The PDK used here is ASAP7 with modified .lib files: the timing, capacitance and power values were changed, while the .lef, .gds and wire RC files are unchanged. All results below are for the modified .lib, and differ from what the original PDK gives.

### src/rtl/fpdiv_share_arb.sv
// Round-robin arbiter sharing one fpdiv_scalar_r64 among NUM_REQ requesters.
// Exactly one operation is in flight; its result and fflags are routed back to the owner.
module fpdiv_share_arb #(
  parameter int NUM_REQ   = 4,
  parameter int REQ_IDX_W = $clog2(NUM_REQ)
) (
  input  logic                   clk,
  input  logic                   rst,
  input  logic [NUM_REQ-1:0]     req_valid_i,
  output logic [NUM_REQ-1:0]     req_ready_o,
  input  logic [NUM_REQ*2-1:0]   req_fp_format_i,
  input  logic [NUM_REQ*64-1:0]  req_opa_i,
  input  logic [NUM_REQ*64-1:0]  req_opb_i,
  input  logic [NUM_REQ*3-1:0]   req_rm_i,
  input  logic [NUM_REQ-1:0]     kill_i,
  output logic [NUM_REQ-1:0]     resp_valid_o,
  input  logic [NUM_REQ-1:0]     resp_ready_i,
  output logic [63:0]            resp_res_o,
  output logic [4:0]             resp_fflags_o,
  output logic                   div_start_valid_o,
  input  logic                   div_start_ready_i,
  output logic                   div_flush_o,
  output logic [1:0]             div_fp_format_o,
  output logic [63:0]            div_opa_o,
  output logic [63:0]            div_opb_o,
  output logic [2:0]             div_rm_o,
  input  logic                   div_finish_valid_i,
  output logic                   div_finish_ready_o,
  input  logic [63:0]            div_res_i,
  input  logic [4:0]             div_fflags_i,
  output logic [31:0]            ops_done_o
);

  typedef enum logic [1:0] {IDLE, ISSUE, BUSY} state_t;

  state_t               state;
  logic [REQ_IDX_W-1:0] rr_ptr;
  logic [REQ_IDX_W-1:0] owner;
  logic [REQ_IDX_W-1:0] owner_next;
  logic [REQ_IDX_W-1:0] winner;
  logic                 any_valid;
  logic                 kill_owner;
  logic                 finish_hs;
  logic [1:0]           fmt_q;
  logic [63:0]          opa_q;
  logic [63:0]          opb_q;
  logic [2:0]           rm_q;
  logic [31:0]          ops_done;

  // Search upward from rr_ptr, wrapping, for the first valid requester.
  always_comb begin : pick_winner
    int j;
    // NOTE: every always_comb output gets a default first so no path can infer a latch.
    j         = 0;
    winner    = '0;
    any_valid = 1'b0;
    for (int i = 0; i < NUM_REQ; i++) begin
      j = int'(rr_ptr) + i;
      if (j >= NUM_REQ) j = j - NUM_REQ;
      if (!any_valid && req_valid_i[j]) begin
        any_valid = 1'b1;
        winner    = REQ_IDX_W'(j);
      end
    end
  end

  assign owner_next = (owner == REQ_IDX_W'(NUM_REQ - 1)) ? '0 : owner + REQ_IDX_W'(1);
  assign kill_owner = kill_i[owner];
  assign finish_hs  = div_finish_valid_i & resp_ready_i[owner];

  // Handshake signals only assert in the state that owns them; everything else is 0.
  always_comb begin
    req_ready_o        = '0;
    resp_valid_o       = '0;
    resp_res_o         = '0;
    resp_fflags_o      = '0;
    div_start_valid_o  = 1'b0;
    div_finish_ready_o = 1'b0;
    div_flush_o        = 1'b0;
    case (state)
      IDLE:  if (any_valid) req_ready_o[winner] = 1'b1;
      ISSUE: div_start_valid_o = ~kill_owner;
      BUSY: begin
        resp_valid_o[owner] = div_finish_valid_i & ~kill_owner;
        // A killed owner drains a finished result, or flushes one still in progress.
        div_finish_ready_o  = kill_owner | resp_ready_i[owner];
        div_flush_o         = kill_owner & ~div_finish_valid_i;
        resp_res_o          = div_res_i;
        resp_fflags_o       = div_fflags_i;
      end
      default: ;
    endcase
  end

  // NOTE: state is updated only with non-blocking assignments so all flops see pre-edge values.
  always_ff @(posedge clk) begin
    if (rst) begin
      // NOTE: operand registers are reset too, so the divider bus reads 0 while idle after reset.
      state    <= IDLE;
      rr_ptr   <= '0;
      owner    <= '0;
      fmt_q    <= '0;
      opa_q    <= '0;
      opb_q    <= '0;
      rm_q     <= '0;
      ops_done <= '0;
    end else begin
      case (state)
        IDLE: if (any_valid) begin
          owner <= winner;
          fmt_q <= req_fp_format_i[winner*2 +: 2];
          opa_q <= req_opa_i[winner*64 +: 64];
          opb_q <= req_opb_i[winner*64 +: 64];
          rm_q  <= req_rm_i[winner*3 +: 3];
          state <= ISSUE;
        end
        ISSUE: begin
          if (kill_owner) begin
            rr_ptr <= owner_next;
            state  <= IDLE;
          end else if (div_start_ready_i) begin
            state <= BUSY;
          end
        end
        BUSY: begin
          if (kill_owner) begin
            rr_ptr <= owner_next;
            state  <= IDLE;
          end else if (finish_hs) begin
            ops_done <= ops_done + 32'd1;
            rr_ptr   <= owner_next;
            state    <= IDLE;
          end
        end
        default: state <= IDLE;
      endcase
    end
  end

  assign div_fp_format_o = fmt_q;
  assign div_opa_o       = opa_q;
  assign div_opb_o       = opb_q;
  assign div_rm_o        = rm_q;
  assign ops_done_o      = ops_done;

endmodule

### config.mk
export PLATFORM = asap7
export DESIGN_NAME = fpdiv_share_arb
export DESIGN_NICKNAME = d
export VERILOG_FILES = /design/src/rtl/fpdiv_share_arb.sv
export SDC_FILE = /design/constraint.sdc
export NUM_CORES = 1
export LEC_CHECK = 0
export BUFFER_PORTS_ARGS = -buffer_cell BUFx3_ASAP7_75t_R
export CORE_AREA = 1 1 28.8 29
export CORNER = TC
export CTS_BUF_LIST = BUFx4_ASAP7_75t_R BUFx8_ASAP7_75t_R
export DETAILED_ROUTE_END_ITERATION = 16
export DIE_AREA = 0 0 29.8 30
export GPL_TIMING_DRIVEN = 0
export PLACE_DENSITY = 0.75
export REMOVE_ABC_BUFFERS = 1
export SYNTH_ARGS = -nofsm -noshare
export SYNTH_HDL_FRONTEND = slang
export SYNTH_SLANG_ARGS = --single-unit
export TC_NLDM_LIB_FILES = /design/modified/asap7sc7p5t_AO_RVT_TT_nldm_211120.lib /design/modified/asap7sc7p5t_INVBUF_RVT_TT_nldm_220122.lib /design/modified/asap7sc7p5t_OA_RVT_TT_nldm_211120.lib /design/modified/asap7sc7p5t_SIMPLE_RVT_TT_nldm_211120.lib /design/modified/asap7sc7p5t_SEQ_RVT_TT_nldm_220123.lib
### constraint.sdc
# times in ps, capacitances in fF
create_clock -name clk -period 325 [get_ports clk]
set_input_delay 65 -clock clk [delete_from_list [all_inputs] [get_ports clk]]
set_output_delay 65 -clock clk [all_outputs]
set_load 5 [all_outputs]
### asap7_excerpts/config.mk
# Excerpt of asap7/config.mk
# The design's config.mk overrides what is set with ?=.
export DONT_USE_CELLS          = *x1p*_ASAP7* *xp*_ASAP7*
export DONT_USE_CELLS          += SDF* ICG*
export PLACE_DENSITY ?= 0.60
export MIN_ROUTING_LAYER       ?= M2
export MIN_CLK_ROUTING_LAYER   ?= M4
export MAX_ROUTING_LAYER       ?= M7
### asap7_excerpts/tech.lef
# Excerpt of asap7/lef/asap7_tech_1x_201209.lef
LAYER M1
  TYPE ROUTING ;
  DIRECTION VERTICAL ;
  PITCH 0.036 ;
  WIDTH 0.018 ;
END M1
LAYER M2
  TYPE ROUTING ;
  DIRECTION HORIZONTAL ;
  WIDTH 0.018 ;
  PITCH 0.045 0.036 ;
END M2
LAYER M3
  TYPE ROUTING ;
  DIRECTION VERTICAL ;
  PITCH 0.036 ;
  WIDTH 0.018 ;
END M3
LAYER M4
  TYPE ROUTING ;
  DIRECTION HORIZONTAL ;
  PITCH 0.048 ;
  WIDTH 0.024 ;
END M4
LAYER M5
  TYPE ROUTING ;
  DIRECTION VERTICAL ;
  PITCH 0.048 ;
  WIDTH 0.024 ;
END M5
LAYER M6
  TYPE ROUTING ;
  DIRECTION HORIZONTAL ;
  PITCH 0.064 ;
  WIDTH 0.032 ;
END M6
LAYER M7
  TYPE ROUTING ;
  DIRECTION VERTICAL ;
  PITCH 0.064 ;
  WIDTH 0.032 ;
  TYPE ROUTING ;
  DIRECTION VERTICAL ;
END M7
# Excerpt of asap7/lef/asap7sc7p5t_28_R_1x_220121a.lef
SITE asap7sc7p5t
  CLASS CORE ;
  SIZE 0.054 BY 0.270 ;
END asap7sc7p5t
### asap7_excerpts/setRC.tcl
# Excerpt of asap7/setRC.tcl
# Resistance in kohm and capacitance in fF, per um of wire. Final timing uses extracted values instead.
set_layer_rc -layer M2 -resistance 4.62311E-02 -capacitance 1.84542E-01
set_layer_rc -layer M3 -resistance 3.63251E-02 -capacitance 1.53955E-01
set_layer_rc -layer M4 -resistance 2.03083E-02 -capacitance 1.89434E-01
set_layer_rc -layer M5 -resistance 1.93005E-02 -capacitance 1.71593E-01
set_layer_rc -layer M6 -resistance 1.18619E-02 -capacitance 1.76146E-01
set_layer_rc -layer M7 -resistance 1.25311E-02 -capacitance 1.47030E-01
set_wire_rc -signal -resistance 3.23151E-02 -capacitance 1.73323E-01
set_wire_rc -clock -resistance 5.13971E-02 -capacitance 1.44549E-01
### asap7_excerpts/modified/cells.lib
/* modified .lib (not the original values) */
/* An excerpt, not the whole library; the values are the modified ones that the flow read. Cells:
   for some kinds of gate, the type with the most instances after synthesis of run 1. It also covers
   part of the worst setup path after synthesis of run 1. Some of that path's arcs have their delay
   table, with only the index points near the path's slews and loads. Of an arc's conditions, only
   those that set its delay on the path are kept. The other tables are samples, cut to their first
   index points. Units and nominal conditions, the same in each file, are given once. Other cells,
   attributes and tables are omitted. */
/* /design/modified/asap7sc7p5t_AO_RVT_TT_nldm_211120.lib (modified) */
library (asap7sc7p5t_AO_RVT_TT_nldm_211120) {
  delay_model : table_lookup;
  capacitive_load_unit (1,ff);
  leakage_power_unit : "1pW";
  time_unit : "1ps";
  voltage_unit : "1V";
  nom_voltage : 0.7;
  lu_table_template (delay_template_7x7_x1) {
    variable_1 : input_net_transition;
    variable_2 : total_output_net_capacitance;
  }
  cell (AO21x1_ASAP7_75t_R) {
    area : 0.08748;
    leakage_power () {
      value : 148.026;
    }
    pin (Y) {
      direction : output;
      function : "(A1 * A2) + (B)";
      max_capacitance : 46.08;
    }
    pin (A1) {
      direction : input;
      capacitance : 0.522663;
    }
    pin (A2) {
      direction : input;
      capacitance : 0.535819;
    }
    pin (B) {
      direction : input;
      capacitance : 0.536493;
    }
  }
  cell (AO21x2_ASAP7_75t_R) {
    area : 0.10206;
    pin (Y) {
      direction : output;
      function : "(A1 * A2) + (B)";
      max_capacitance : 92.16;
      timing () {
        related_pin : "B";
        timing_sense : positive_unate;
        timing_type : combinational;
        when : "(!A1 * A2)";
        cell_fall (delay_template_7x7_x1) {
          index_1 ("5, 10, 20");
          index_2 ("1.44, 2.88, 5.76");
          values ( \
            "26.3844, 30.008, 35.9924", \
            "27.6947, 31.3169, 37.2994", \
            "30.357, 34.0042, 39.9892" \
          );
        }
      }
    }
    pin (A1) {
      direction : input;
      capacitance : 0.522959;
    }
    pin (A2) {
      direction : input;
      capacitance : 0.537492;
    }
    pin (B) {
      direction : input;
      capacitance : 0.538099;
    }
  }
}
/* /design/modified/asap7sc7p5t_INVBUF_RVT_TT_nldm_220122.lib (modified) */
library (asap7sc7p5t_INVBUF_RVT_TT_nldm_211120) {
  lu_table_template (delay_template_7x7_x1) {
    variable_1 : input_net_transition;
    variable_2 : total_output_net_capacitance;
  }
  power_lut_template (power_template_7x7_x1) {
    variable_1 : input_transition_time;
    variable_2 : total_output_net_capacitance;
  }
  cell (BUFx2_ASAP7_75t_R) {
    area : 0.0729;
    leakage_power () {
      value : 152.797;
    }
    pin (Y) {
      direction : output;
      function : "A";
      max_capacitance : 92.16;
      timing () {
        related_pin : "A";
        timing_sense : positive_unate;
        timing_type : combinational;
        cell_fall (delay_template_7x7_x1) {
          index_1 ("10, 20, 40");
          index_2 ("1.44, 2.88, 5.76");
          values ( \
            "15.3173, 17.6508, 21.651", \
            "18.1141, 20.3825, 24.3318", \
            "23.0062, 25.4004, 29.4163" \
          );
        }
      }
      internal_power () {
        related_pin : "A";
        rise_power (power_template_7x7_x1) {
          index_1 ("5, 10");
          index_2 ("1.44, 2.88, 5.76");
          values ( \
            "0.213765, 0.223988, 0.233219", \
            "0.209282, 0.218656, 0.22911" \
          );
        }
      }
    }
    pin (A) {
      direction : input;
      capacitance : 0.36331;
    }
  }
  cell (BUFx3_ASAP7_75t_R) {
    area : 0.08748;
    pin (Y) {
      direction : output;
      function : "A";
      max_capacitance : 92.16;
      timing () {
        related_pin : "A";
        timing_sense : positive_unate;
        timing_type : combinational;
        cell_fall (delay_template_7x7_x1) {
          index_1 ("5, 10, 20");
          index_2 ("1.44, 2.88");
          values ( \
            "12.646, 14.3387", \
            "13.933, 15.6305", \
            "16.7371, 18.4197" \
          );
        }
      }
    }
    pin (A) {
      direction : input;
      capacitance : 0.428121;
    }
  }
  cell (INVx1_ASAP7_75t_R) {
    area : 0.04374;
    leakage_power () {
      value : 40.4155;
    }
    pin (Y) {
      direction : output;
      function : "!A";
      max_capacitance : 46.08;
      timing () {
        related_pin : "A";
        timing_sense : negative_unate;
        timing_type : combinational;
        cell_rise (delay_template_7x7_x1) {
          index_1 ("5, 10");
          index_2 ("1.44, 2.88, 5.76");
          values ( \
            "10.4317, 16.51, 28.5941", \
            "12.3129, 18.3517, 30.4623" \
          );
        }
      }
    }
    pin (A) {
      direction : input;
      capacitance : 0.446348;
    }
  }
}
/* /design/modified/asap7sc7p5t_OA_RVT_TT_nldm_211120.lib (modified) */
library (asap7sc7p5t_OA_RVT_TT_nldm_211120) {
  lu_table_template (delay_template_7x7_x1) {
    variable_1 : input_net_transition;
    variable_2 : total_output_net_capacitance;
  }
  power_lut_template (power_template_7x7_x1) {
    variable_1 : input_transition_time;
    variable_2 : total_output_net_capacitance;
  }
  cell (OA211x2_ASAP7_75t_R) {
    area : 0.11664;
    leakage_power () {
      value : 144.186;
    }
    pin (Y) {
      direction : output;
      function : "(A1 * B * C) + (A2 * B * C)";
      max_capacitance : 92.16;
      timing () {
        related_pin : "A1";
        timing_sense : positive_unate;
        timing_type : combinational;
        cell_rise (delay_template_7x7_x1) {
          index_1 ("5, 10");
          index_2 ("1.44, 2.88");
          values ( \
            "19.5369, 22.6461", \
            "20.5833, 23.6964" \
          );
        }
      }
      internal_power () {
        related_pin : "C";
        when : "(!A1 * A2 * B)";
        rise_power (power_template_7x7_x1) {
          index_1 ("5, 10, 20");
          index_2 ("1.44, 2.88");
          values ( \
            "0.326587, 0.337315", \
            "0.323167, 0.334136", \
            "0.32073, 0.330858" \
          );
        }
      }
    }
    pin (A1) {
      direction : input;
      capacitance : 0.463687;
    }
    pin (A2) {
      direction : input;
      capacitance : 0.491063;
    }
    pin (B) {
      direction : input;
      capacitance : 0.374121;
    }
    pin (C) {
      direction : input;
      capacitance : 0.384231;
    }
  }
}
/* /design/modified/asap7sc7p5t_SIMPLE_RVT_TT_nldm_211120.lib (modified) */
library (asap7sc7p5t_SIMPLE_RVT_TT_nldm_211120) {
  lu_table_template (delay_template_7x7_x1) {
    variable_1 : input_net_transition;
    variable_2 : total_output_net_capacitance;
  }
  cell (AND2x4_ASAP7_75t_R) {
    area : 0.1458;
    pin (Y) {
      direction : output;
      function : "(A * B)";
      max_capacitance : 184.32;
      timing () {
        related_pin : "B";
        timing_sense : positive_unate;
        timing_type : combinational;
        cell_fall (delay_template_7x7_x1) {
          index_1 ("5, 10, 20");
          index_2 ("2.88, 5.76");
          values ( \
            "12.8213, 14.9437", \
            "13.9672, 16.1129", \
            "16.5097, 18.6509" \
          );
        }
      }
    }
    pin (A) {
      direction : input;
      capacitance : 0.685289;
    }
    pin (B) {
      direction : input;
      capacitance : 0.660899;
    }
  }
  cell (AND3x1_ASAP7_75t_R) {
    area : 0.08748;
    leakage_power () {
      value : 87.6612;
    }
    pin (Y) {
      direction : output;
      function : "(A * B * C)";
      max_capacitance : 46.08;
    }
    pin (A) {
      direction : input;
      capacitance : 0.395136;
    }
    pin (B) {
      direction : input;
      capacitance : 0.37052;
    }
    pin (C) {
      direction : input;
      capacitance : 0.370034;
    }
  }
  cell (NAND2x1_ASAP7_75t_R) {
    area : 0.08748;
    leakage_power () {
      value : 62.9525;
    }
    pin (Y) {
      direction : output;
      function : "(!A) + (!B)";
      max_capacitance : 46.08;
      timing () {
        related_pin : "A";
        timing_sense : negative_unate;
        timing_type : combinational;
        cell_rise (delay_template_7x7_x1) {
          index_1 ("5, 10");
          index_2 ("0.72, 1.44");
          values ( \
            "10.9997, 14.1418", \
            "12.818, 16.0632" \
          );
        }
      }
    }
    pin (A) {
      direction : input;
      capacitance : 0.861459;
    }
    pin (B) {
      direction : input;
      capacitance : 0.861588;
    }
  }
  cell (NOR2x1_ASAP7_75t_R) {
    area : 0.08748;
    leakage_power () {
      value : 86.9866;
    }
    pin (Y) {
      direction : output;
      function : "(!A * !B)";
      max_capacitance : 46.08;
      timing () {
        related_pin : "A";
        timing_sense : negative_unate;
        timing_type : combinational;
        cell_rise (delay_template_7x7_x1) {
          index_1 ("5, 10");
          index_2 ("0.72, 1.44");
          values ( \
            "8.54645, 11.13", \
            "9.93105, 12.535" \
          );
        }
      }
    }
    pin (A) {
      direction : input;
      capacitance : 0.921251;
    }
    pin (B) {
      direction : input;
      capacitance : 0.935806;
    }
  }
  cell (OR3x1_ASAP7_75t_R) {
    area : 0.08748;
    leakage_power () {
      value : 108.665;
    }
    pin (Y) {
      direction : output;
      function : "(A) + (B) + (C)";
      max_capacitance : 46.08;
      timing () {
        related_pin : "B";
        timing_sense : positive_unate;
        timing_type : combinational;
        cell_fall (delay_template_7x7_x1) {
          index_1 ("10, 20");
          index_2 ("0.72, 1.44");
          values ( \
            "18.5709, 20.9015", \
            "20.128, 22.4596" \
          );
        }
      }
    }
    pin (A) {
      direction : input;
      capacitance : 0.461377;
    }
    pin (B) {
      direction : input;
      capacitance : 0.431388;
    }
    pin (C) {
      direction : input;
      capacitance : 0.431611;
    }
  }
  cell (XOR2x2_ASAP7_75t_R) {
    area : 0.16038;
    leakage_power () {
      value : 229.723;
    }
    pin (Y) {
      direction : output;
      function : "(A * !B) + (!A * B)";
      max_capacitance : 92.16;
      timing () {
        related_pin : "A";
        timing_sense : positive_unate;
        timing_type : combinational;
        when : "!B";
        cell_rise (delay_template_7x7_x1) {
          index_1 ("5, 10, 20");
          index_2 ("1.44, 2.88, 5.76");
          values ( \
            "13.4384, 15.7175, 19.6235", \
            "14.1422, 16.4197, 20.3257", \
            "15.4471, 17.714, 21.6063" \
          );
        }
      }
    }
    pin (A) {
      direction : input;
      capacitance : 0.911629;
    }
    pin (B) {
      direction : input;
      capacitance : 0.962311;
    }
  }
}
/* /design/modified/asap7sc7p5t_SEQ_RVT_TT_nldm_220123.lib (modified) */
library (asap7sc7p5t_SEQ_RVT_TT_nldm_220123) {
  lu_table_template (delay_template_7x7) {
    variable_1 : input_net_transition;
    variable_2 : total_output_net_capacitance;
  }
  power_lut_template (passive_power_template_7x1) {
    variable_1 : input_transition_time;
  }
  cell (DFFHQNx1_ASAP7_75t_R) {
    area : 0.2916;
    leakage_power () {
      value : 225.142;
    }
    pin (QN) {
      direction : output;
      function : "IQN";
      max_capacitance : 46.08;
      timing () {
        related_pin : "CLK";
        timing_sense : non_unate;
        timing_type : rising_edge;
        cell_rise (delay_template_7x7) {
          index_1 ("5, 10, 20");
          index_2 ("0.72, 1.44, 2.88");
          values ( \
            "47.8233, 52.7937, 60.8888", \
            "49.5835, 54.5595, 62.6564", \
            "52.907, 57.8844, 65.9803" \
          );
        }
      }
    }
    pin (CLK) {
      direction : input;
      capacitance : 0.337063;
      internal_power () {
        when : "(!D * !QN)";
        fall_power (passive_power_template_7x1) {
          index_1 ("5, 10, 20");
          values ( \
            "0.780418, 0.775751, 0.767728" \
          );
        }
      }
    }
    pin (D) {
      direction : input;
      capacitance : 0.396764;
    }
    ff (IQN,IQNN) {
      clocked_on : "CLK";
      next_state : "!D";
    }
  }
}
# results with the modified .lib
# Word level (Yosys, flattened, before mapping)
# Cells that the tools add are included.
# op_classes
shifts	4
muxes	51
multipliers	1
eq_ne	7
magnitude_cmp	12
n_reduce_logical	14
bitwise	7
n_addsub	9
# ops
operator	n
$shiftx A256 B9 Y64	2
$lt A32 B4 Y1 const B	4
$mux W32	4
$mux W64	1
$add A32 B1 Y32 const B	1
$mux W2	13
$mux W1	19
$bmux W1 S2	6
$mux W4	3
$shiftx A12 B5 Y3	1
$sub A3 B3 Y4 const B	3
$ge A3 B3 Y1 const B	3
$reduce_and A3 Y1	3
$shiftx A8 B4 Y2	1
$add A2 B2 Y3 const B	2
$lt A2 B3 Y1 const B	2
$ne A3 B3 Y1 const B	2
$pmux W2 S3	1
$logic_and A1 B1 Y1	5
$mux W5	1
$and A4 B4 Y4	1
$demux W1 S2	2
$eq A2 B2 Y1 const B	2
$ge A2 B1 Y1 const B	2
15 further kinds	21
# totals
input_bits	617
out_inout_bits	245
ff_bits	171
wordCells	113

# Depth between registers and ports, before layout
# Gate-level depths: netlist of run 1.
# depth
word_depth	21
mapped_depth	9
mapped_depth_nobuf	5

# Least setup slack after synthesis of run 1
# Ideal clock, no wire load.
# synth_path
path_kind	input -> output
startpoint	input port req_valid_i[0]
endpoint	output port req_ready_o[3]
cell_stages	7
path_slack_ps	28.2
arrival_time_ps	231.8
n_path_buf	2
required_time_ps	260.0
cell_sequence	BUFx3 -> AND2x4 -> AO21x2 -> AO221x2 -> BUFx2 -> OR3x1 -> INVx1
# synth_via
elab_chain_cells	19
elab_cells_between_ends	33
classes_between	order compare: 2; mux: 24; reduce/logical: 7
# synth_lines
item	line	rtl
from (decl)	9	input logic [NUM_REQ-1:0] req_valid_i,
$bmux W1 S2	60	if (!any_valid && req_valid_i[j]) begin
$mux W1 (implied by the code) (2 in a row)	60	
$mux W1	60	
$logic_not A1 Y1	60	
$logic_and A1 B1 Y1	60	
$mux W1	60	
$logic_not A1 Y1	60	
$logic_and A1 B1 Y1	60	
[... 2 more ...]	n/a	
$logic_and A1 B1 Y1	60	
$mux W2	60	
$lt A2 B3 Y1 (implied by the code) / $ge A2 B1 Y1 (equally long branches)	81	IDLE: if (any_valid) req_ready_o[winner] = 1'b1;
$logic_and A1 B1 Y1 (implied by the code)	81	
$mux W1 (implied by the code)	81	
$demux W1 S2	81	
$mux W4 (*)	81	
$mux W4 (*)	80	case (state)
to (decl)	10	output logic [NUM_REQ-1:0] req_ready_o,
# Every way passes the cells marked *; elsewhere a longest branch is shown, timed or not. The select of a mux whose other input is x is not followed.

# Final worst setup path of run 1
# layout_path
startpoint	input port req_valid_i[3]
endpoint	output port req_ready_o[3]
# Same word-level chain as after synthesis.

# Cells and area after synthesis of run 1, for the excerpt's cell types
# synth_cell_usage
lib_cell	n	total_area_um2
BUFx2	373	27.192
OA211x2	277	32.309
AND3x1	219	19.158
INVx1	187	8.179
DFFHQNx1	171	49.864
AO21x1	149	13.035
OR3x1	27	2.362
NOR2x1	19	1.662
BUFx3	10	0.875
NAND2x1	10	0.875
XOR2x2	1	0.160
AND2x4	1	0.146
AO21x2	1	0.102
types not in the excerpt (21)	786	122.005
all cells	2231	277.924

# Worst setup path after synthesis of run 1, arc by arc
# Ideal clock, no wire load.
# synth_path_start
path_kind	input -> output
input_arrival_ps	65.0
# synth_path_arcs
lib_cell	pins	edges	input_transition_ps	load_fF	cell_delay_ps	t_out_ps
BUFx3	A -> Y	fall -> fall	0.0	2.44	12.5	77.5
AND2x4	B -> Y	fall -> fall	7.8	1.60	12.5	90.1
AO21x2	B -> Y	fall -> fall	5.4	3.03	30.4	120.5
AO221x2	B1 -> Y	fall -> fall	17.3	3.72	44.5	165.0
BUFx2	A -> Y	fall -> fall	23.4	3.87	22.6	187.6
OR3x1	B -> Y	fall -> fall	13.5	0.45	18.2	205.8
INVx1	A -> Y	fall -> rise	6.6	5.00	26.0	231.8
# synth_path_end
arrival_time_ps	231.8
required_time_ps	260.0
path_slack_ps	28.2

# results with the modified .lib
==> impl_metrics.json, run 1 <==
{
  "period_needed_ps": 351,
  "cts.reportedPaths.clkPinSlew_ps": 15,
  "instances_no_fill": 3187,
  "crit_path_end_kind": "output pin",
  "cts.sinks": 171,
  "path_delay_family": "compound AO/OA/AOI/OAI gates",
  "violations": "negative setup slack",
  "ant_nets": 0,
  "fin_worst_skew_ps": 3.58,
  "slowest_delay_ps": 45,
  "vias": 28963,
  "fp.dieH_um": 30,
  "dp.cells": 3020,
  "setup_viol": 104,
  "grt.overflow.total": 0,
  "post-place-ws_ps": -240,
  "syn2layout_area_growth_pct": 36.3,
  "outcome": "finished, violations left",
  "synth_seq_cells": 171,
  "clock-root-buffer": "BUFx8",
  "cp-start-kind": "input port",
  "die_area_um2": 894,
  "die_x_um": 29.8,
  "drv_cap": 0,
  "first_pass_iters": 4,
  "worst_hold_startpoint": "div_start_ready_i",
  "grt_usage_pct": 14.7,
  "cp_max_fo": 55,
  "synth.avg_cell_area_um2": 0.125,
  "drive_gt1_share_pct": 64.5,
  "insertedDiodeCount": 0,
  "setup_tns_ps": -954,
  "vdd_drop_max_v": 0.00440,
  "cts_buffers": 17,
  "drc_errors": 0,
  "finalHoldViolCount": 0,
  "wirelength_mm": 11.8,
  "fin_area_um2": 379,
  "fmax_mhz": 2840,
  "hold_path_class": "in -> reg",
  "leakage_nw": 390,
  "synthesis.area_um2": 278,
  "holdPathStages": 3,
  "grt_pass1_vias": 24857,
  "crit_chain": "BUFx12f, INVx13, BUFx16f, AO21x1, AO221x2, OR3x1, INVx1, BUFx3",
  "htree_levels": 4,
  "whs_ps": 34.4,
  "wl_per_cell_um": 3.71,
  "max_slew.worst_pin.slew_ps": 186,
  "criticalPathCategory": "in -> out",
  "netlist_instances": 2231,
  "postPlaceCellArea_um2": 350,
  "hold_end": "state[0]$_SDFFE_PP0P_",
  "grt_max_degree": 64,
  "arrival_ps": 287,
  "port_buffers": 861,
  "hpwl_mm": 7.70,
  "synth_flop_cell": "DFFHQNx1",
  "rrSetupSlack_ps": -13,
  "relSlewSlack_pct": 41.9,
  "path_buf_inv": 5,
  "slew_viol_final": 0,
  "yosysSeqAreaShare_pct": 17.9,
  "yosysWarnings": 1,
  "rr_startpoint": "rr_ptr[1]$_SDFFE_PP0P_",
  "coreArea_um2": 772,
  "slowest_stage": "AO221x2",
  "reg2reg_to": "div_opa_o[6]$_SDFFE_PP0P_",
  "drt_iter0_drc": 831,
  "ys_types": 34,
  "ys_async_sr_fraction_pct": 0,
  "clock_latency_ps": 49,
  "cts_tree": "done",
  "place.gp.congestion": 0.641,
  "powerDensity_mw_per_mm2": 10500,
  "fin_crit_sh_pct": 108,
  "via_per_inst": 9.09,
  "clockBufferDepth": 2,
  "final_nets": 3533,
  "worst_ep_required_time_ps": 260,
  "p_total_mw": 4.00,
  "rows": 103,
  "io_pins": 862,
  "start_util_pct": 36.0,
  "grt_pass1_wl_mm": 15.9,
  "setup_slack_ps": -26.5,
  "postLayoutCoreUtil_pct": 49.1,
  "grt_setup_unrepaired": "yes",
  "rr_worst_depth": 12
}
==> metal layers <==
layer | global-route usage [%] | vias up | wire length (µm)
M1 | - | 9864 | -
M2 | 28.5 | 15116 | 3470
M3 | 27.3 | 3336 | 5160
M4 | 9.34 | 635 | 2220
M5 | 7.50 | 10 | 971
M6 | 0 | 2 | 1
M7 | 0.124 | - | 11
==> area by class of cell <==
class,instances,area [µm²]
clock buffers,17,2.97
clock inverters,15,2.92
fillers,3531,393
inverters,188,9.23
multi-input cells,1498,194
flip-flops and latches,171,50.0
well taps,258,7.52
repair buffers,1036,112
repair inverters,4,0.437
==> cell usage in the layout (no fill, tap or decap), drive strengths merged <==
| master | instances |
|---|---|
| AO221 | 134 |
| AO211 | 5 |
| BUF | 1053 |
| OR5 | 17 |
| NOR3 | 9 |
| OR4 | 13 |
| AND5 | 10 |
| AO31 | 3 |
| AND2 | 148 |
| OR3 | 27 |
| OA21 | 13 |
| CKINVDC | 7 |
| AOI221 | 4 |
| AO22 | 133 |
| DFFHQN | 171 |
| AND3 | 219 |
| OAI21 | 9 |
| OA211 | 278 |
| AOI211 | 6 |
| NAND2 | 10 |
| INV | 200 |
| AND4 | 5 |
| AOI21 | 5 |
| OA31 | 269 |
| XOR2 | 1 |
| OR2 | 10 |
| AO21 | 151 |
| NOR2 | 19 |
==> synth_stat cells (13+ instances only) <==
library cell / count / share of area [%]
OR4x1: 13 / 0.48
OR3x1: 27 / 0.85
AO21x1: 149 / 4.7
OR5x1: 17 / 0.71
INVx1: 187 / 2.9
OA211x2: 277 / 12
BUFx2: 373 / 9.8
NOR2x1: 19 / 0.60
DFFHQNx1: 171 / 18
AO22x1: 133 / 6.3
AO221x1: 133 / 7.0
AND3x1: 219 / 6.9
OA31x2: 269 / 21
AND2x2: 147 / 4.6
==> logic make-up (layout without fill, tap and decap cells) <==
| logic type | count (synthesis) | in the layout | synth area share [%] |
|---|---|---|---|
| simple gates | 487 | 487 | 16.0 |
| flops | 171 | 171 | 17.9 |
| compound gates | 999 | 1010 | 52.9 |
| xor+xnor | 1 | 1 | 0.0577 |
| buf+inv | 573 | 1260 | 13.2 |
==> power by group <==
group          leakage (nW)  internal [mW]  switching [mW]
Clock                  6.39          0.260           0.247
Sequential             37.9           1.10          0.0271
Combinational           345           1.39           0.969
==> worst reg2reg max path: stages (launching register included) <==
cell	delay, ps
DFFHQNx3	75
BUFx12f	19
BUFx16f	15
AND2x4	12
AO21x2	27
AO221x2	43
BUFx6f	18
BUFx6f	12
BUFx12f	12
BUFx16f	14
BUFx12f	22
AO22x2	33
AO221x1	30
==> flip-flops by register name, summed over array words and instances (netlist names) <==
signal and cells:
div_fp_format_o 2, div_opa_o 64, div_opb_o 64, div_rm_o 3, ops_done_o 32, owner 2
rr_ptr 2, state 2
==> worst max path at each step <==
stage,from,endpoint,slack [ps],depth (start not counted)
floorplan,rr_ptr[1]$_SDFFE_PP0P_,div_opa_o[61]$_SDFFE_PP0P_,-810,5
global placement,req_valid_i[3],div_opa_o[18]$_SDFFE_PP0P_,-1268,6
detailed placement,req_valid_i[3],div_opa_o[18]$_SDFFE_PP0P_,-240,7
CTS,rr_ptr[1]$_SDFFE_PP0P_,req_ready_o[3],-21,8
global route,rr_ptr[1]$_SDFFE_PP0P_,req_ready_o[3],-32,8
finish,req_valid_i[3],req_ready_o[3],-26,8
==> repair_timing <==
item / CTS / global route
setup endpoints to repair: 171 / 149
pin swaps: 16 / 56
setup buffers: 43 / 58
hold buffers: 0 / 0
cloned: 31 / 13
gates resized for setup: 56 / 107
(Power assumes the default switching activity.)
==> inputs of run 2 (changes only) <==
--- a/config.mk
+++ b/config.mk
@@ -5,14 +5,14 @@
 export SDC_FILE = /design/constraint.sdc
 export NUM_CORES = 1
 export LEC_CHECK = 0
-export BUFFER_PORTS_ARGS = -buffer_cell BUFx3_ASAP7_75t_R
-export CORE_AREA = 1 1 28.8 29
+export CORE_AREA = 1 1 28.5 28.7
 export CORNER = TC
 export CTS_BUF_LIST = BUFx4_ASAP7_75t_R BUFx8_ASAP7_75t_R
 export DETAILED_ROUTE_END_ITERATION = 16
-export DIE_AREA = 0 0 29.8 30
+export DIE_AREA = 0 0 29.5 29.7
+export DONT_BUFFER_PORTS = 1
 export GPL_TIMING_DRIVEN = 0
-export PLACE_DENSITY = 0.75
+export PLACE_DENSITY = 0.65
 export REMOVE_ABC_BUFFERS = 1
 export SYNTH_ARGS = -nofsm -noshare
 export SYNTH_HDL_FRONTEND = slang
# results with the modified .lib
==> run 2 against run 1 <==
The flow finishes with violations (max-slew violations, negative setup slack). Count of clock-buffer cells in the layout is 1 higher. Worst setup slack got worse by 52 ps. Critical path type unchanged. Clock skew rose by 0.62 ps. Fmax shrank 13%. Combinational power fell by 22%.
==> impl_metrics.json, run 2 (synthesis results as in run 1) <==
{
  "holdPathStages": 1,
  "p_total_mw": 3.49,
  "crit_chain": "CKINVDCx20, BUFx12f, AND3x4, BUFx16f, AO221x2, OR3x1, INVx3",
  "max_slew.worst_pin.slew_ps": 370,
  "finalHoldViolCount": 0,
  "slowest_delay_ps": 43,
  "drt_iter0_drc": 775,
  "wl_per_cell_um": 4.88,
  "path_delay_family": "buffers and inverters",
  "crit_path_end_kind": "output pin",
  "grt.overflow.total": 0,
  "seq_area_um2": 50.0,
  "grt_setup_unrepaired": "yes",
  "drive_gt1_share_pct": 47.4,
  "postLayoutCoreUtil_pct": 39.1,
  "start_util_pct": 36.8,
  "setup_viol": 137,
  "coreArea_um2": 755,
  "arrival_ps": 338,
  "hold_path_class": "in -> reg",
  "clock-root-buffer": "BUFx8",
  "clockBufferDepth": 2,
  "die_x_um": 29.5,
  "hpwl_mm": 7.24,
  "hold_buffers": 0,
  "drv_cap": 0,
  "slowest_stage": "AO221x2",
  "fp.dieH_um": 29.7,
  "worst_hold_startpoint": "rst",
  "violations": "max-slew violations, negative setup slack",
  "powerDensity_mw_per_mm2": 11800,
  "grt_usage_pct": 13.7,
  "leakage_nw": 259,
  "cts.reportedPaths.clkPinSlew_ps": 16,
  "setup_slack_ps": -78.0,
  "slew_viol_final": 26,
  "cp_max_fo": 139,
  "reg2reg_to": "div_opb_o[50]$_SDFFE_PP0P_",
  "place.gp.congestion": 0.620,
  "fmax_mhz": 2480,
  "grt_pass1_wl_mm": 14.5,
  "vias": 25033,
  "outcome": "finished, violations left",
  "fin_crit_sh_pct": 124,
  "clock_latency_ps": 49,
  "n_fill_cell": 3201,
  "vdd_drop_max_v": 0.00625,
  "final_cell_mix": "OA211x2, OA31x2, AND3x1",
  "htree_levels": 4,
  "insertedDiodeCount": 0,
  "layout_commonest_cell": "OA211x2",
  "first_pass_iters": 6,
  "die_area_um2": 876,
  "multiInputGateArea_um2": 194,
  "syn2layout_area_growth_pct": 6.25,
  "fin_worst_skew_ps": 4.20,
  "cts.sinks": 171,
  "criticalPathCategory": "in -> out",
  "grt_max_degree": 140,
  "rr_startpoint": "rr_ptr[0]$_SDFFE_PP0P_",
  "final_nets": 2621,
  "drc_errors": 0,
  "cp-start-kind": "input port",
  "rr_worst_depth": 7,
  "cts_tree": "done",
  "hold_end": "ops_done_o[15]$_SDFFE_PP0P_",
  "io_pins": 862,
  "port_buffers": 0,
  "via_per_inst": 11.0,
  "cts_buffers": 17,
  "wirelength_mm": 11.1,
  "grt_pass1_vias": 21328,
  "path_buf_inv": 4,
  "period_needed_ps": 403,
  "rows": 102,
  "relSlewSlack_pct": -15.6,
  "ant_nets": 0,
  "rrSetupSlack_ps": -30,
  "worst_ep_required_time_ps": 260
}
-- run 2: worst max path at each step --
stage | depth (start not counted) | endpoint | slack (ps) | from
2_1_floorplan | 5 | div_opa_o[61]$_SDFFE_PP0P_ | -810 | rr_ptr[1]$_SDFFE_PP0P_
3_3_place_gp | 5 | div_opb_o[31]$_SDFFE_PP0P_ | -1226 | rr_ptr[1]$_SDFFE_PP0P_
3_5_place_dp | 7 | div_opb_o[31]$_SDFFE_PP0P_ | -210 | req_valid_i[3]
4_1_cts | 6 | req_ready_o[3] | -4 | req_valid_i[3]
5_1_grt | 7 | req_ready_o[3] | -38 | req_valid_i[3]
6_report | 7 | req_ready_o[3] | -78 | req_valid_i[3]
-- run 2: layout make-up --
cell class | instances | share of cell area (%)
Clock buffer | 18 | 1.07
Tap cell | 256 | 2.53
Sequential cell | 171 | 16.9
Timing Repair inverter | 3 | 0.118
Multi-Input combinational cell | 1498 | 65.7
Clock inverter | 14 | 1.06
Timing Repair Buffer | 125 | 9.46
Inverter | 188 | 3.17
-- run 2: stage by stage --
stage / instance area, µm² / TNS [ps] / instances / hold WS [ps] / setup WS [ps]
floorplan: 250 / -112781 / 1846 / 54.5 / -810
global placement: 257 / -172502 / 2102 / 56.4 / -1226
detailed placement: 273 / -26173 / 2153 / 57.3 / -210
CTS: 289 / -4.99 / 2237 / 6.78 / -3.78
global route: 295 / -2086 / 2273 / 4.63 / -38.1
finish: 295 / -7373 / 2273 / 8.55 / -78.0
-- run 2: layer usage --
layer  vias up  global-route usage (%)  wire length [µm]
M3        3095                    25.7              4930
M5          16                    7.30               947
M6           6                  0.0925                15
M2       13208                    25.3              2960
M4         667                    9.65              2250
M7           -                       0                 0
M1        8041                       -                 -
-- run 2: timing repair --
item	4_1_cts	5_1_grt
resized for setup	77	53
pin swaps	24	18
setup buffers	39	24
cloned	16	15
setup endpoints to repair	170	174
-- run 2: where the power goes --
part	switching (mW)	internal [mW]	total, mW	leakage, nW
registers	0.0261	1.10	1.13	37.9
logic	0.875	0.963	1.84	214
clock network	0.245	0.274	0.519	6.68
==> inputs of run 3 (changes only) <==
--- a/config.mk
+++ b/config.mk
@@ -5,12 +5,13 @@
 export SDC_FILE = /design/constraint.sdc
 export NUM_CORES = 1
 export LEC_CHECK = 0
-export CORE_AREA = 1 1 28.5 28.7
+export CORE_AREA = 1 1 28.7 28.9
 export CORNER = TC
 export CTS_BUF_LIST = BUFx4_ASAP7_75t_R BUFx8_ASAP7_75t_R
 export DETAILED_ROUTE_END_ITERATION = 16
-export DIE_AREA = 0 0 29.5 29.7
+export DIE_AREA = 0 0 29.7 29.9
 export DONT_BUFFER_PORTS = 1
+export GPL_ROUTABILITY_DRIVEN = 0
 export GPL_TIMING_DRIVEN = 0
 export PLACE_DENSITY = 0.65
 export REMOVE_ABC_BUFFERS = 1
# results with the modified .lib
==> run 3 against run 2 <==
The run still ends with max-slew violations, negative setup slack unresolved. Critical path depth is 4 higher. Count of clock-buffer cells in the layout up 2. Utilization is 0.081 points lower. Critical endpoint is now div_opa_o[41]$_SDFFE_PP0P_. Largest cell class unchanged.
==> impl_metrics.json, run 3 (synthesis results as in run 1) <==
{
  "clockBufferDepth": 2,
  "setup_viol": 137,
  "coreArea_um2": 769,
  "cts_tree": "done",
  "io_pins": 862,
  "dr_wl_m3_mm": 5.08,
  "via_per_inst": 10.9,
  "setup_slack_ps": -72.5,
  "path_delay_family": "compound AO/OA/AOI/OAI gates",
  "hold_path_class": "in -> reg",
  "drt_iter0_drc": 833,
  "wl_per_cell_um": 4.92,
  "htree_levels": 4,
  "fin_crit_sh_pct": 122,
  "first_pass_iters": 5,
  "postLayoutCoreUtil_pct": 39.0,
  "path_buf_inv": 7,
  "vias": 25148,
  "grt_pass1_vias": 21000,
  "port_buffers": 0,
  "dp.cells": 2154,
  "hold_buffers": 0,
  "die_x_um": 29.7,
  "wl_m2_mm": 3.11,
  "layout_commonest_cell": "OA211x2",
  "powerDensity_mw_per_mm2": 11900,
  "vdd_drop_max_v": 0.00507,
  "ant_nets": 0,
  "grt.overflow.total": 0,
  "worst_ep_required_time_ps": 366,
  "slowest_delay_ps": 44,
  "fmax_mhz": 2520,
  "cts.sinks": 171,
  "finalHoldViolCount": 0,
  "cts_buffers": 17,
  "hpwl_mm": 7.16,
  "grt_pass1_wl_mm": 14.3,
  "grt_max_degree": 139,
  "outcome": "finished, violations left",
  "slowest_stage": "AO221x2",
  "max_slew.worst_pin.slew_ps": 352,
  "crit_chain": "CKINVDCx20, BUFx16f, AO21x1, AO221x2, BUFx6f, BUFx12f, BUFx6f, BUFx6f, BUFx16f, AO22x2, AO221x1",
  "p_total_mw": 3.57,
  "arrival_ps": 439,
  "instances_no_fill": 2297,
  "final_nets": 2643,
  "final_cell_mix": "OA211x2, OA31x2, AND3x1",
  "post-place-ws_ps": -227,
  "syn2layout_area_growth_pct": 7.92,
  "wirelength_mm": 11.3,
  "cp_max_fo": 138,
  "criticalPathCategory": "in -> reg",
  "drc_errors": 0,
  "rows": 103,
  "drive_gt1_share_pct": 51.5,
  "cts.reportedPaths.clkPinSlew_ps": 15,
  "start_util_pct": 36.1,
  "violations": "max-slew violations, negative setup slack",
  "insertedDiodeCount": 0,
  "drv_cap": 0,
  "clock_latency_ps": 49,
  "fin_worst_skew_ps": 4.31,
  "slew_viol_final": 16,
  "leakage_nw": 269,
  "crit_path_frequent_cell": "BUFx6f",
  "die_area_um2": 888,
  "period_needed_ps": 398,
  "cp-start-kind": "input port",
  "grt_usage_pct": 13.4,
  "routed-wl-m4_mm": 2.15,
  "grt_setup_unrepaired": "yes",
  "relSlewSlack_pct": -9.99,
  "clock-root-buffer": "BUFx8",
  "crit_path_end_kind": "flip-flop",
  "fp.dieH_um": 29.9
}
==> run 3: area by class of cell <==
cell class	count	area (µm²)
Clock buffer	20	3.28
Clock inverter	12	1.95
Fill cell	3277	469
Inverter	188	9.07
Multi-Input combinational cell	1502	195
Sequential cell	171	50.0
Tap cell	258	7.52
Timing Repair Buffer	144	32.6
Timing Repair inverter	2	0.204
==> run 3: worst paths after layout <==
kind | depth (start not counted) | start | end | slack (ps)
min | 1 | rst | state[1]$_SDFFE_PP0P_ | 13
min reg2reg | 2 | ops_done_o[31]$_SDFFE_PP0P_ | ops_done_o[31]$_SDFFE_PP0P_ | 56
max reg2reg | 12 | rr_ptr[1]$_SDFFE_PP0P_ | div_opa_o[41]$_SDFFE_PP0P_ | -21
max | 11 | req_valid_i[3] | div_opa_o[41]$_SDFFE_PP0P_ | -73
==> run 3: report_power, final <==
part | switching [mW] | internal [mW] | total (mW)
sequential | 0.0257 | 1.10 | 1.13
combinational | 0.896 | 1.05 | 1.94
clock | 0.228 | 0.268 | 0.495
total | 1.15 | 2.42 | 3.57
==> run 3: layer usage <==
layer	GRT usage (%)	vias up	share of wire, %
M1	-	8093	-
M2	24.1	13203	28
M3	25.5	3161	45
M4	9.25	667	19
M5	7.45	18	8.2
M6	0.00692	6	0.018
M7	0.263	-	0.20
==> run 3: stage by stage <==
stage,hold WS [ps],instance area (µm²),TNS (ps)
6_report,13.0,300,-7465
5_1_grt,5.23,300,-2757
4_1_cts,7.19,286,-40.2
3_3_place_gp,55.6,257,-172230
3_5_place_dp,56.4,273,-28688
2_1_floorplan,54.5,250,-112781
==> run 3: repair_timing <==
| action | 4_1_cts | 5_1_grt |
|---|---|---|
| endpoints found under the setup margin | 169 | 161 |
| gates cloned | 19 | 32 |
| pin swaps | 24 | 34 |
| gates resized for setup | 55 | 162 |
| setup buffers | 36 | 31 |
